===== config.mk =====
export PLATFORM = ihp-sg13g2
export DESIGN_NAME = one_hot_grant_decoder
export DESIGN_NICKNAME = d
export VERILOG_FILES = /design/src/rtl/one_hot_grant_decoder.sv
export SDC_FILE = /design/constraint.sdc
export NUM_CORES = 1
export LEC_CHECK = 0
export BUFFER_PORTS_ARGS = -buffer_cell sg13g2_buf_1
export CORE_AREA = 18 18 81 84
export CTS_CLUSTER_DIAMETER = 60
export CTS_CLUSTER_SIZE = 4
export DETAILED_ROUTE_END_ITERATION = 6
export DIE_AREA = 0 0 99 102
export RECOVER_POWER = 100
export SYNTH_ARGS = -nofsm -noshare
export SYNTH_HDL_FRONTEND = slang
export SYNTH_SLANG_ARGS = --single-unit

===== constraint.sdc =====
create_clock -name Clock_In -period 0.96 [get_ports Clock_In]
set_clock_uncertainty 0.2 [all_clocks]
set_input_delay 0.096 -clock Clock_In [delete_from_list [all_inputs] [get_ports Clock_In]]
set_output_delay 0.096 -clock Clock_In [all_outputs]
set_load 0.01 [all_outputs]

===== src/rtl/one_hot_grant_decoder.sv =====
`default_nettype none
// ============================================================================
//  Module      : one_hot_grant_decoder
//  Description : Receiving end of the priority-encoder interface. Accepts an
//                encoded index while idle and turns it into a registered
//                one-hot grant. The grant is held until the requester
//                acknowledges it (honoured only after a minimum hold time)
//                or until a timeout forces it off.
//  Ports       :
//    Clock_In          in   1             rising-edge clock
//    Reset_In          in   1             asynchronous active-high reset
//    Valid_In          in   1             Encoded_Value_In is valid
//    Encoded_Value_In  in   SEL_WIDTH     index to grant
//    Ready_Out         out  1             idle, a request can be accepted
//    Ack_In            in   1             requester releases current grant
//    Grant_Out         out  2**SEL_WIDTH  registered one-hot grant
//    Grant_Valid_Out   out  1             registered, equals |Grant_Out
//    Timeout_Out       out  1             one-cycle pulse on forced release
//  Revision    : 1.0 - initial release
// ============================================================================
module one_hot_grant_decoder #(
  parameter int SEL_WIDTH      = 2,
  parameter int HOLD_CYCLES    = 4,
  parameter int TIMEOUT_CYCLES = 15
) (
  input  logic                      Clock_In,
  input  logic                      Reset_In,
  input  logic                      Valid_In,
  input  logic [SEL_WIDTH-1:0]      Encoded_Value_In,
  output logic                      Ready_Out,
  input  logic                      Ack_In,
  output logic [(1<<SEL_WIDTH)-1:0] Grant_Out,
  output logic                      Grant_Valid_Out,
  output logic                      Timeout_Out
);

  localparam int GRANT_WIDTH = 1 << SEL_WIDTH;
  localparam int CNT_WIDTH   = $clog2(TIMEOUT_CYCLES + 1);

  localparam logic [CNT_WIDTH-1:0]   c_cnt_one     = CNT_WIDTH'(1);
  localparam logic [CNT_WIDTH-1:0]   c_hold        = CNT_WIDTH'(HOLD_CYCLES);
  localparam logic [CNT_WIDTH-1:0]   c_timeout     = CNT_WIDTH'(TIMEOUT_CYCLES);
  localparam logic [GRANT_WIDTH-1:0] c_grant_one   = GRANT_WIDTH'(1);

  localparam logic [1:0] ST_IDLE    = 2'd0;
  localparam logic [1:0] ST_GRANT   = 2'd1;
  localparam logic [1:0] ST_RELEASE = 2'd2;

  logic [1:0]             r_state;
  logic [CNT_WIDTH-1:0]   r_count;
  logic [GRANT_WIDTH-1:0] r_grant;
  logic                   r_grant_valid;
  logic                   r_ready;
  logic                   r_timeout;

  logic [GRANT_WIDTH-1:0] w_decoded;
  logic                   w_accept;
  logic                   w_ack_ok;
  logic                   w_expired;

  // The decoded index is only consumed on the accepting edge, so an
  // undefined index while Valid_In is low never reaches a register.
  assign w_decoded = c_grant_one << Encoded_Value_In;
  assign w_accept  = Valid_In && r_ready;

  // r_count is the 1-based number of the current grant cycle, so an ack is
  // honoured only once the grant has been visible for HOLD_CYCLES cycles.
  // An early ack is simply dropped; nothing remembers it.
  assign w_ack_ok  = Ack_In && (r_count >= c_hold);
  assign w_expired = (r_count == c_timeout);

  always_ff @(posedge Clock_In or posedge Reset_In) begin
    if (Reset_In) begin
      r_state       <= ST_IDLE;
      r_count       <= '0;
      r_grant       <= '0;
      r_grant_valid <= 1'b0;
      r_ready       <= 1'b0;
      r_timeout     <= 1'b0;
    end else begin
      case (r_state)
        ST_IDLE: begin
          r_timeout <= 1'b0;
          if (w_accept) begin
            r_grant       <= w_decoded;
            r_grant_valid <= 1'b1;
            r_ready       <= 1'b0;
            r_count       <= c_cnt_one;
            r_state       <= ST_GRANT;
          end else begin
            // Covers the first edge after reset release, where Ready_Out
            // is still low and Valid_In must not be taken.
            r_ready <= 1'b1;
          end
        end

        ST_GRANT: begin
          if (w_ack_ok) begin
            // Ack has priority over a coincident timeout.
            r_grant       <= '0;
            r_grant_valid <= 1'b0;
            r_count       <= '0;
            r_state       <= ST_RELEASE;
          end else if (w_expired) begin
            r_grant       <= '0;
            r_grant_valid <= 1'b0;
            r_timeout     <= 1'b1;
            r_count       <= '0;
            r_state       <= ST_RELEASE;
          end else if (r_count != c_timeout) begin
            r_count <= r_count + c_cnt_one;
          end
        end

        ST_RELEASE: begin
          r_timeout <= 1'b0;
          r_ready   <= 1'b1;
          r_state   <= ST_IDLE;
        end

        default: begin
          // Unreachable encoding: fall back to a clean idle state.
          r_state       <= ST_IDLE;
          r_count       <= '0;
          r_grant       <= '0;
          r_grant_valid <= 1'b0;
          r_ready       <= 1'b0;
          r_timeout     <= 1'b0;
        end
      endcase
    end
  end

  assign Grant_Out       = r_grant;
  assign Grant_Valid_Out = r_grant_valid;
  assign Ready_Out       = r_ready;
  assign Timeout_Out     = r_timeout;

endmodule
`default_nettype wire


=== After elaboration in Yosys (flattened, before gate mapping) ===
Index checks and enable logic that the tools add are counted.

* $add $sub $neg: 1
* Multiply operators: 0
* Div/mod/pow operators: 0
* $lt $le $gt $ge: 1
* Equality and inequality tests: 9
* Shifts and indexed selects: 1
* Mux-type cells: 22
* Bitwise gates (word level): 1
* Reductions and logical operators: 7

{| class="wikitable"
|+ Operators with widths
! cell !! number
|-
| two-way mux 4 bit || 7
|-
| one-hot mux 4 bit (3 select lines) || 2
|-
| != test 4 bit (second input constant) || 2
|-
| two-way mux 1 bit || 7
|-
| two-way mux 2 bit || 3
|-
| != test 2 bit (second input constant) || 3
|-
| one-hot mux 1 bit (3 select lines) || 2
|-
| AND reduction 3 bit || 2
|-
| adder 4 x 1 -> 4 bit (second input constant) || 1
|-
| == test 4 bit (second input constant) || 1
|-
| >= comparator 4 x 3 -> 1 bit (second input constant) || 1
|-
| one-hot mux 2 bit (2 select lines) || 1
|-
| AND reduction 2 bit || 2
|-
| left shift 1 x 2 -> 4 bit (first input constant) || 1
|-
| != test 3 bit (second input constant) || 1
|-
| == test 2 x 1 -> 1 bit (second input constant) || 1
|-
| == test 2 bit (second input constant) || 1
|-
| logical AND 1 bit || 2
|-
| zero test 2 bit || 1
|-
| NOT 1 bit || 1
|}

* Flip-flop bits (word level): 13
* Latch bits: 0
* Bits in writable memories: 0
* ROM bits: 0
* Output and inout bits: 7
* Logic and storage cells: 48
* Memories: 0

=== Depth between registers and ports, before layout ===
Gate-level depths: netlist (run 1).

* Depth in word-level cells: 5
* Gate-level depth with buffers: 5
* Gate-level depth less buffers: 4

=== Least setup slack after synthesis (run 1) ===
No wires, ideal clock.

* Kind: register -> register
* Start: reg r_state[0]
* End: reg r_grant_valid (netlist: Grant_Valid_Out)
* Setup time: 0.127 ns
* Data arrival time: 0.699 ns
* Data required time: 0.633 ns
* Path slack: -0.066 ns
* Stages on the path, launching flop included: 5
* Path buffers: 0
* Clock period less this slack: 1.026 ns
* Cell sequence: dfrbpq_1 nor2b_2 nand3_1 or2_1 a22oi_1

* Longest elaborated chain between the ends: 3

{| class="wikitable"
|+ Ends and longest elaborated chain
! element !! line !! RTL
|-
| from (decl) || 49 || <nowiki>logic [1:0] r_state;</nowiki>
|-
| from (signal assigned) || 74 || <nowiki>r_state <= ST_IDLE;</nowiki>
|-
| from (signal assigned) || 89 || <nowiki>r_state <= ST_GRANT;</nowiki>
|-
| from (signal assigned) || 103 || <nowiki>r_state <= ST_RELEASE;</nowiki>
|-
| == test 2 x 1 -> 1 bit (tied with other cells) || 81 || <nowiki>case (r_state)</nowiki>
|-
| != test 3 bit (no source line) (tied with other cells) || - ||
|-
| AND reduction 3 bit (no source line) || - ||
|-
| to (signal assigned) || 77 || <nowiki>r_grant_valid <= 1'b0;</nowiki>
|-
| to (signal assigned) || 86 || <nowiki>r_grant_valid <= 1'b1;</nowiki>
|-
| to (signal assigned) || 101 || <nowiki>r_grant_valid <= 1'b0;</nowiki>
|-
| to (decl) || 52 || <nowiki>logic r_grant_valid;</nowiki>
|}

Several ways; a longest one is shown, not always the timed one.
A chain may end at the register's enable or synchronous reset.

=== Final worst setup path (run 1) ===
* Start: reg r_count[2]
* End: reg r_grant[2] (netlist: Grant_Out[2])

* Longest elaborated chain between the ends: 4

{| class="wikitable"
|+ Ends and longest elaborated chain
! element !! line !! RTL
|-
| from (decl) || 50 || <nowiki>logic [CNT_WIDTH-1:0] r_count;</nowiki>
|-
| from (signal assigned) || 88 || <nowiki>r_count <= c_cnt_one;</nowiki>
|-
| from (signal assigned) || 111 || <nowiki>r_count <= r_count + c_cnt_one;</nowiki>
|-
| >= comparator 4 x 3 -> 1 bit || 69 || <nowiki>assign w_ack_ok = Ack_In && (r_count >= c_hold);</nowiki>
|-
| logical AND 1 bit || 69 ||
|-
| != test 3 bit (no source line) / two-way mux 4 bit (equally long branches) || - ||
|-
| AND reduction 3 bit (no source line) / one-hot mux 4 bit (3 select lines) (equally long branches) || - ||
|-
| to (signal assigned) || 85 || <nowiki>r_grant <= w_decoded;</nowiki>
|-
| to (decl) || 51 || <nowiki>logic [GRANT_WIDTH-1:0] r_grant;</nowiki>
|}

Several ways; a longest one is shown, not always the timed one.

==> results.sh, run 1 <==
export IMPL_grt_pass1_wl_um=3600
export IMPL_fin_area_um2=1560
export IMPL_die_w_um=99
export IMPL_yosysSeqAreaShare=0.5793
export IMPL_path_class="reg -> reg"
export IMPL_wire_per_inst_um=20.10
export IMPL_power_density_nw_per_um2=1284
export IMPL_portBuffers=12
export IMPL_worstSetupEndpointType="flip-flop"
export IMPL_drive_above_1_share=0.2430
export IMPL_holdCritPathClass="in -> reg"
export IMPL_setup_viol=13
export IMPL_viasPerCell=5.271
export IMPL_place_area_um2=1354
export IMPL_core_um2=4010
export IMPL_hold_viol=0
export IMPL_start_util=0.2742
export IMPL_wirelength_metal2_um=1157
export IMPL_grt_max_degree=9
export IMPL_drtIter0Drc=28
export IMPL_drt_total_wl_um=2151
export IMPL_die_h_um=102
export IMPL_first_pass_iters=4
export IMPL_vias=564
export IMPL_yosysWarnings=1
export IMPL_grt_overflow=0
export IMPL_rsz0062_at_grt="true"
export IMPL_dieArea_um2=10100
export IMPL_ios=13
export IMPL_critPathRequiredTime_ns=0.83
export IMPL_worstMarginPinSlew_ns=0.1465
export IMPL_critPathArrivalTime_ns=0.93
export IMPL_area_growth_pct=41.91
export IMPL_drc=0
export IMPL_clk_latency_ns=0.17
export IMPL_layout_nets=114
export IMPL_cap_viol_max_count=0
export IMPL_placed_cells=94
export IMPL_antenna_found_initial=0
export IMPL_start_kind="flip-flop"
export IMPL_track_usage=0.03390
export IMPL_dp_hpwl_um=1544
export IMPL_max_stage_delay_ns=0.22
export IMPL_synth_fp_nets=70
export IMPL_fmax_mhz=938.9
export IMPL_outcome="finished, violations left"
export IMPL_period_share=1.109
export IMPL_synth_area_um2=1100
export IMPL_postRouteAntennaNets=0
export IMPL_antenna_cells=0
export IMPL_cts_path_max_buffers=2
export IMPL_taps=0
export IMPL_gp_congestion=0.4783
export IMPL_synthCells=64
export IMPL_cp_slowest_cell="dfrbpq_2"
export IMPL_ys_ff_latch=13
export IMPL_root_buffer="buf_2"
export IMPL_post_route_util=0.3891
export IMPL_slew_viol_final=0
export IMPL_avgSynthCellArea_um2=17.18
export IMPL_relSlewSlack=0.9416
export IMPL_yosys_cell_types_count=19
export IMPL_p_leak_nw=161.6
export IMPL_min_period_ns=1.065
export IMPL_cts_tree="done"
export IMPL_fin_ws_ns=-0.1051
export IMPL_num_rows=17
export IMPL_drv_fanout=0
export IMPL_cts_sinks=13
export IMPL_cts_buffers=3
export IMPL_cts_clk_slew_worst_paths_ns=0.08
export IMPL_totalPowerFinal_w=0.002003
export IMPL_h_tree_depth=1
export IMPL_metal4_length_um=34
export IMPL_grt_pass1_vias=595
export IMPL_final_cells=107
export IMPL_violations="negative setup slack"
export IMPL_crit_path_cell_trace="buf_1, nand4_1, nand3_1, nand2_2, a21o_1"
export IMPL_worstPathMaxFanout=4
export IMPL_peakVddDrop_mv=7.142
export IMPL_metal3WireLength_um=959
export IMPL_fillers=252
final cells by class:
type | count | area [um^2] | area share
Sequential cell | 13 | 645.9 | 0.4140
Multi-Input combinational cell | 43 | 466.3 | 0.2988
Timing Repair Buffer | 40 | 377.4 | 0.2419
Inverter | 7 | 38.10 | 0.02442
Clock buffer | 3 | 27.22 | 0.01744
Clock inverter | 1 | 5.443 | 0.003488
synth_stat cells:
master,n,area share
nand4_1,1,0.0099
xnor2_1,1,0.013
or2_1,3,0.025
a22oi_1,3,0.030
nand3_1,3,0.025
nor2b_2,1,0.012
nor2_1,2,0.013
nand2b_1,1,0.0083
and2_1,2,0.017
nor3_1,5,0.041
nand3b_1,1,0.012
buf_2,1,0.0083
inv_1,7,0.035
nor2b_1,2,0.017
dfrbpq_1,13,0.58
a21oi_1,1,0.0083
nand2_1,7,0.046
a21o_1,6,0.069
o21ai_1,4,0.033
report_power, final:
group / switching [W] / total, W / internal [W]
logic: 0.000362 / 0.000754 / 0.000392
clock network: 0.000113 / 0.000179 / 0.0000662
registers: 0.0000626 / 0.00107 / 0.00101
layout by cell type, fill, tap and decap left out:
cell / synthesis / routed
buf_1: 0 / 28
dfrbpq_1: 13 / 8
inv_1: 7 / 8
buf_2: 1 / 8
a21o_1: 6 / 6
dfrbpq_2: 0 / 5
nand2_1: 7 / 5
dlygate4sd3_1: 0 / 5
o21ai_1: 4 / 4
nor3_2: 0 / 4
nand3_1: 3 / 3
a22oi_1: 3 / 3
nor2b_2: 1 / 2
nand2_2: 0 / 2
and2_1: 2 / 2
or2_1: 3 / 2
buf_8: 0 / 2
nand4_1: 1 / 1
nand3b_1: 1 / 1
or2_2: 0 / 1
nand2b_1: 1 / 1
nor2_2: 0 / 1
a21oi_2: 0 / 1
nor3_1: 5 / 1
nor2_1: 2 / 1
xnor2_1: 1 / 1
nor2b_1: 2 / 1
timing repair:
action / CTS / global route
hold buffers: 5 / 0
endpoints found under the setup margin: 12 / 13
hold endpoints to repair: 5 / 0
setup buffers: 4 / 2
resized for setup: 8 / 8
pin swaps: 10 / 11
worst max-delay path: cells and delay by family (launching register included):
kind	cells	cell delay [ns]
buffers and inverters	1	0.07
AO/OA/AOI/OAI	1	0.13
AND/OR/NAND/NOR	3	0.34
flip-flops	1	0.22
sequential cells by signal (all words and copies together), names as in the netlist:
register / cells
Grant_Out: 4
Grant_Valid_Out: 1
Ready_Out: 1
Timeout_Out: 1
r_count: 4
r_state: 2
metrics by stage:
stage | TNS [ns] | hold WS (ns) | setup slack [ns]
after global placement | -0.3133 | 0.09790 | -0.05836
after CTS | -0.6708 | -0.004906 | -0.08026
after floorplan | -0.2127 | 0.01989 | -0.04294
after detailed placement | -0.5817 | 0.1021 | -0.1098
after global routing | -1.739 | 0.05205 | -0.1917
final | -0.7832 | 0.002112 | -0.1051
logic make-up after synthesis:
family / Yosys count / synth area share
buf+inv: 8 / 0.04291
compound gates: 14 / 0.1402
xor+xnor: 1 / 0.01320
simple gates: 28 / 0.2244
flops: 13 / 0.5793
routing by layer:
layer   up-vias  track usage  part of all wire
Metal4        0            0             0.016
Metal1      312            -                 -
Metal2      242      0.08463              0.54
Metal3       10      0.05388              0.45
Metal5        -            0                 0
worst paths after layout:
kind                                               end  cells after the start  slack (ns)               startpoint
setup / recovery              Grant_Out[2]$_DFFE_PP0P_                      5       -0.11   r_count[2]$_DFFE_PP0P_
hold / removal             Grant_Valid_Out$_DFFE_PP0P_                      4       0.002                 Valid_In
setup reg to reg              Grant_Out[2]$_DFFE_PP0P_                      5       -0.11   r_count[2]$_DFFE_PP0P_
hold reg to reg                Timeout_Out$_DFFE_PP0P_                      2        0.12  Timeout_Out$_DFFE_PP0P_
max in group asynchronous  Grant_Valid_Out$_DFFE_PP0P_                      4        0.06                 Reset_In
min in group asynchronous       r_count[1]$_DFFE_PP0P_                      3        0.30                 Reset_In
No activity file was read; power rests on OpenSTA's default activity.
==> run 2, diff against run 1 <==
--- a/config.mk
+++ b/config.mk
@@ -7,9 +7,9 @@
 export LEC_CHECK = 0
 export BUFFER_PORTS_ARGS = -buffer_cell sg13g2_buf_1
-export CORE_AREA = 18 18 81 84
+export CORE_AREA = 20 20 83 86
 export CTS_CLUSTER_DIAMETER = 60
 export CTS_CLUSTER_SIZE = 4
 export DETAILED_ROUTE_END_ITERATION = 6
-export DIE_AREA = 0 0 99 102
+export DIE_AREA = 0 0 103 106
 export RECOVER_POWER = 100
 export SYNTH_ARGS = -nofsm -noshare
--- a/constraint.sdc
+++ b/constraint.sdc
@@ -3,3 +3,3 @@
 set_input_delay 0.096 -clock Clock_In [delete_from_list [all_inputs] [get_ports Clock_In]]
 set_output_delay 0.096 -clock Clock_In [all_outputs]
-set_load 0.01 [all_outputs]
+set_load 0.1 [all_outputs]
==> results.sh, run 2 (synthesized netlist as in run 1, its figures left out) <==
export IMPL_mostFrequentLayoutCells="buf_1, buf_2, dfrbpq_1"
export IMPL_peakVddDrop_mv=11.42
export IMPL_metal3WireLength_um=944
export IMPL_place_area_um2=1399
export IMPL_die_h_um=106
export IMPL_drv_fanout=0
export IMPL_grt_pass1_vias=572
export IMPL_grt_pass1_wl_um=3463
export IMPL_area_growth_pct=41.91
export IMPL_highest_layer="Metal4"
export IMPL_dieArea_um2=10920
export IMPL_worstSetupEndpointType="flip-flop"
export IMPL_path_class="reg -> reg"
export IMPL_fin_ws_ns=-0.1136
export IMPL_min_from="Ack_In"
export IMPL_postRouteAntennaNets=0
export IMPL_metal4_length_um=35
export IMPL_drtIter0Drc=27
export IMPL_start_kind="flip-flop"
export IMPL_core_um2=3774
export IMPL_h_tree_depth=1
export IMPL_fillers=230
export IMPL_taps=0
export IMPL_rrSetupSlack_ns=-0.11
export IMPL_drt_total_wl_um=2079
export IMPL_antenna_found_initial=0
export IMPL_clk_latency_ns=0.17
export IMPL_setup_viol=12
export IMPL_drc=0
export IMPL_grt_overflow=0
export IMPL_reg2regPathDepth=5
export IMPL_holdWs_ns=0.04808
export IMPL_root_buffer="buf_2"
export IMPL_portBuffers=12
export IMPL_track_usage=0.02938
export IMPL_reg2reg_from="r_count[2]$_DFFE_PP0P_"
export IMPL_relSlewSlack=0.9116
export IMPL_grt_max_degree=9
export IMPL_critPathArrivalTime_ns=0.93
export IMPL_num_rows=16
export IMPL_p_leak_nw=149.1
export IMPL_regToRegEndpoint="r_count[1]$_DFFE_PP0P_"
export IMPL_final_common_cell="buf_1"
export IMPL_gp_congestion=0.5241
export IMPL_totalPowerFinal_w=0.002402
export IMPL_antenna_cells=0
export IMPL_cts_tree="done"
export IMPL_vias=548
export IMPL_placed_cells=93
export IMPL_cts_buffers=3
export IMPL_wirelength_metal2_um=1098
export IMPL_first_pass_iters=4
export IMPL_slew_viol_final=0
export IMPL_worstPathMaxFanout=3
export IMPL_outcome="finished, violations left"
export IMPL_hold_viol=0
export IMPL_ios=13
export IMPL_holdCritPathClass="in -> reg"
export IMPL_cap_viol_max_count=0
export IMPL_critPathRequiredTime_ns=0.82
export IMPL_violations="negative setup slack"
export IMPL_wire_per_inst_um=20.38
export IMPL_dp_hpwl_um=1604
export IMPL_viasPerCell=5.373
export IMPL_final_cells=102
export IMPL_worstMarginPinSlew_ns=0.2216
export IMPL_period_share=1.118
export IMPL_min_period_ns=1.074
export IMPL_min_path_cells=5
export IMPL_rsz0062_at_grt="true"
export IMPL_layout_nets=109
export IMPL_cts_sinks=13
export IMPL_drive_above_1_share=0.3333
export IMPL_power_density_nw_per_um2=1539
export IMPL_cts_clk_slew_worst_paths_ns=0.07
export IMPL_fin_area_um2=1560
export IMPL_die_w_um=103
export IMPL_pre_cts_slack_ns=-0.07382
export IMPL_fmax_mhz=931.5
export IMPL_min_to="Timeout_Out$_DFFE_PP0P_"
export IMPL_start_util=0.2913
export IMPL_cts_path_max_buffers=2
-- run 2: stage by stage --
stage | util | TNS (ns)
6_report | 0.4135 | -0.8785
5_1_grt | 0.4135 | -1.722
4_1_cts | 0.4000 | -0.6202
3_5_place_dp | 0.3707 | -0.4865
3_3_place_gp | 0.3707 | -0.3383
2_1_floorplan | - | -1.496
-- run 2: how the worst max path moves through the flow --
stage,end,start,slack (ns)
after floorplan,Grant_Out[2]$_DFFE_PP0P_,Ready_Out$_DFFE_PP0N_,-0.22
after global placement,Grant_Out[3]$_DFFE_PP0P_,r_state[1]$_DFFE_PP0P_,-0.06
after detailed placement,Grant_Out[1]$_DFFE_PP0P_,r_state[1]$_DFFE_PP0P_,-0.07
after CTS,Grant_Out[0]$_DFFE_PP0P_,r_state[1]$_DFFE_PP0P_,-0.08
after global routing,r_count[2]$_DFFE_PP0P_,r_state[1]$_DFFE_PP0P_,-0.18
final,r_count[1]$_DFFE_PP0P_,r_count[2]$_DFFE_PP0P_,-0.11
-- run 2: repair_timing --
item                                    CTS  global route
resized for setup                         8            10
endpoints found under the setup margin   12            14
hold buffers                              2             0
setup buffers                             3             0
endpoints found under the hold margin     3             0
pin swaps                                 9             5
-- run 2: worst max-delay path: stages (launching register included) --
cell and delay [ns]:
dfrbpq_2 0.22, o21ai_1 0.14, buf_2 0.12, nand3_1 0.12
nand2_1 0.06, a21o_1 0.11
-- run 2: area by class of cell --
cell class,count,area (um^2),area share
Timing Repair Buffer,35,373.8,0.2395
Sequential cell,13,644.1,0.4128
Clock inverter,1,5.443,0.003488
Inverter,7,38.10,0.02442
Multi-Input combinational cell,43,471.7,0.3023
Clock buffer,3,27.22,0.01744
-- run 2: per-layer routing --
| layer | vias to the layer above | track usage |
|---|---|---|
| Metal3 | 8 | 0.04773 |
| Metal5 | - | 0 |
| Metal2 | 236 | 0.07356 |
| Metal1 | 304 | - |
| Metal4 | 0 | 0 |
-- run 2: where the power goes --
| group | internal [W] | switching, W |
|---|---|---|
| Clock | 0.0000660 | 0.000109 |
| Sequential | 0.00101 | 0.0000661 |
| Combinational | 0.000471 | 0.000682 |
==> run 3, diff against run 2 <==
Settings changed: SKIP_CTS_REPAIR_TIMING from default to 1.
==> results.sh, run 3 (synthesized netlist as in run 1, its figures left out) <==
export IMPL_outcome="finished, violations left"
export IMPL_violations="negative setup slack"
export IMPL_start_kind="flip-flop"
export IMPL_grt_busiest_layer="Metal2"
export IMPL_area_growth_pct=41.75
export IMPL_worstPathMaxFanout=3
export IMPL_gr_usage_metal4=0
export IMPL_postRouteAntennaNets=0
export IMPL_drt_total_wl_um=2154
export IMPL_pre_cts_slack_ns=-0.07382
export IMPL_worstMarginPinSlew_ns=0.2228
export IMPL_p_leak_nw=149.6
export IMPL_critPathRequiredTime_ns=0.81
export IMPL_track_usage=0.02861
export IMPL_critPathBufInv=1
export IMPL_die_h_um=106
export IMPL_final_common_cell="buf_1"
export IMPL_portBuffers=12
export IMPL_taps=0
export IMPL_fin_ws_ns=-0.1201
export IMPL_gp_congestion=0.5241
export IMPL_dieArea_um2=10920
export IMPL_metal3WireLength_um=971
export IMPL_cts_tree="done"
export IMPL_ios=13
export IMPL_cts_clk_slew_worst_paths_ns=0.07
export IMPL_num_rows=16
export IMPL_period_share=1.125
export IMPL_grt_max_degree=9
export IMPL_drc=0
export IMPL_holdCritPathClass="in -> reg"
export IMPL_crit_path_cell_trace="nand3b_1, buf_2, nor2b_2, a22oi_1, o21ai_1"
export IMPL_drtIter0Drc=49
export IMPL_layout_nets=108
export IMPL_power_density_nw_per_um2=1548
export IMPL_holdWs_ns=0.04670
export IMPL_worstSetupEndpointType="flip-flop"
export IMPL_clk_latency_ns=0.17
export IMPL_grt_use_metal2=0.07080
export IMPL_max_stage_delay_ns=0.19
export IMPL_peakVddDrop_mv=15.26
export IMPL_cts_buffers=3
export IMPL_totalPowerFinal_w=0.002413
export IMPL_wire_per_inst_um=21.33
export IMPL_critPathArrivalTime_ns=0.93
export IMPL_grt_pass1_vias=551
export IMPL_relSlewSlack=0.9111
export IMPL_cts_sinks=13
export IMPL_post_route_util=0.4130
export IMPL_drive_above_1_share=0.3663
export IMPL_cp_slowest_cell="dfrbpq_1"
export IMPL_critPathTopFamily="simple AND/OR/NAND/NOR gates"
export IMPL_hold_viol=0
export IMPL_grt_overflow=0
export IMPL_dp_hpwl_um=1604
export IMPL_metal4_length_um=77
export IMPL_setup_viol=12
export IMPL_h_tree_depth=1
export IMPL_die_w_um=103
export IMPL_cts_path_max_buffers=2
export IMPL_slew_viol_final=0
export IMPL_viasPerCell=5.574
export IMPL_metal3_usage=0.04707
export IMPL_min_period_ns=1.080
export IMPL_first_pass_iters=4
export IMPL_path_class="reg -> reg"
export IMPL_cap_viol_max_count=0
export IMPL_root_buffer="buf_2"
export IMPL_setup_tns_ns=-0.9335
export IMPL_drv_fanout=0
export IMPL_antenna_cells=0
export IMPL_vias=563
export IMPL_core_um2=3774
export IMPL_antenna_found_initial=0
export IMPL_rsz0062_at_grt="true"
export IMPL_mostFrequentLayoutCells="buf_1, buf_2, inv_1"
export IMPL_wirelength_metal2_um=1105
export IMPL_grt_pass1_wl_um=3348
export IMPL_fmax_mhz=925.9
export IMPL_start_util=0.2913
[run 3: area by class of cell]
cell class | instances | area (um^2)
clock inverter | 1 | 5.443
sequential | 13 | 647.7
timing repair buffer | 34 | 368.3
fill | 230 | 2215
clock buffer | 3 | 27.22
inverter | 7 | 38.10
multi-input combinational | 43 | 471.7
[run 3: tightest hold or removal path, cell delays in order]
cell	delay [ns]
buf_1	0.06
buf_1	0.09
nor2_2	0.04
o21ai_1	0.08
inv_1	0.03
[run 3: report_power, final]
part	switching, W	internal (W)
clock network	0.000110	0.0000660
logic	0.000689	0.000469
registers	0.0000667	0.00101
total	0.000867	0.00155
[run 3: final timing paths]
kind	end	slack (ns)	from	depth (start not counted)
min in group asynchronous	r_state[0]$_DFFE_PP0P_	0.09	Reset_In	3
min reg2reg	Grant_Out[0]$_DFFE_PP0P_	0.12	Grant_Out[0]$_DFFE_PP0P_	1
max in group asynchronous	r_count[0]$_DFFE_PP0P_	0.37	Reset_In	3
min	Timeout_Out$_DFFE_PP0P_	0.05	Ack_In	5
max	r_count[2]$_DFFE_PP0P_	-0.12	r_state[1]$_DFFE_PP0P_	5
max reg2reg	r_count[2]$_DFFE_PP0P_	-0.12	r_state[1]$_DFFE_PP0P_	5
[run 3: per-stage QoR]
step	cell area (um^2)	std cells
floorplan	1149	64
global placement	1399	93
detailed placement	1399	93
CTS	1432	97
global route	1559	101
finish	1559	101
[run 3: metal layers]
layer   up-vias  part of all wire
Metal4        0             0.036
Metal3       14              0.45
Metal2      247              0.51
Metal1      302                 -
Metal5        -                 0
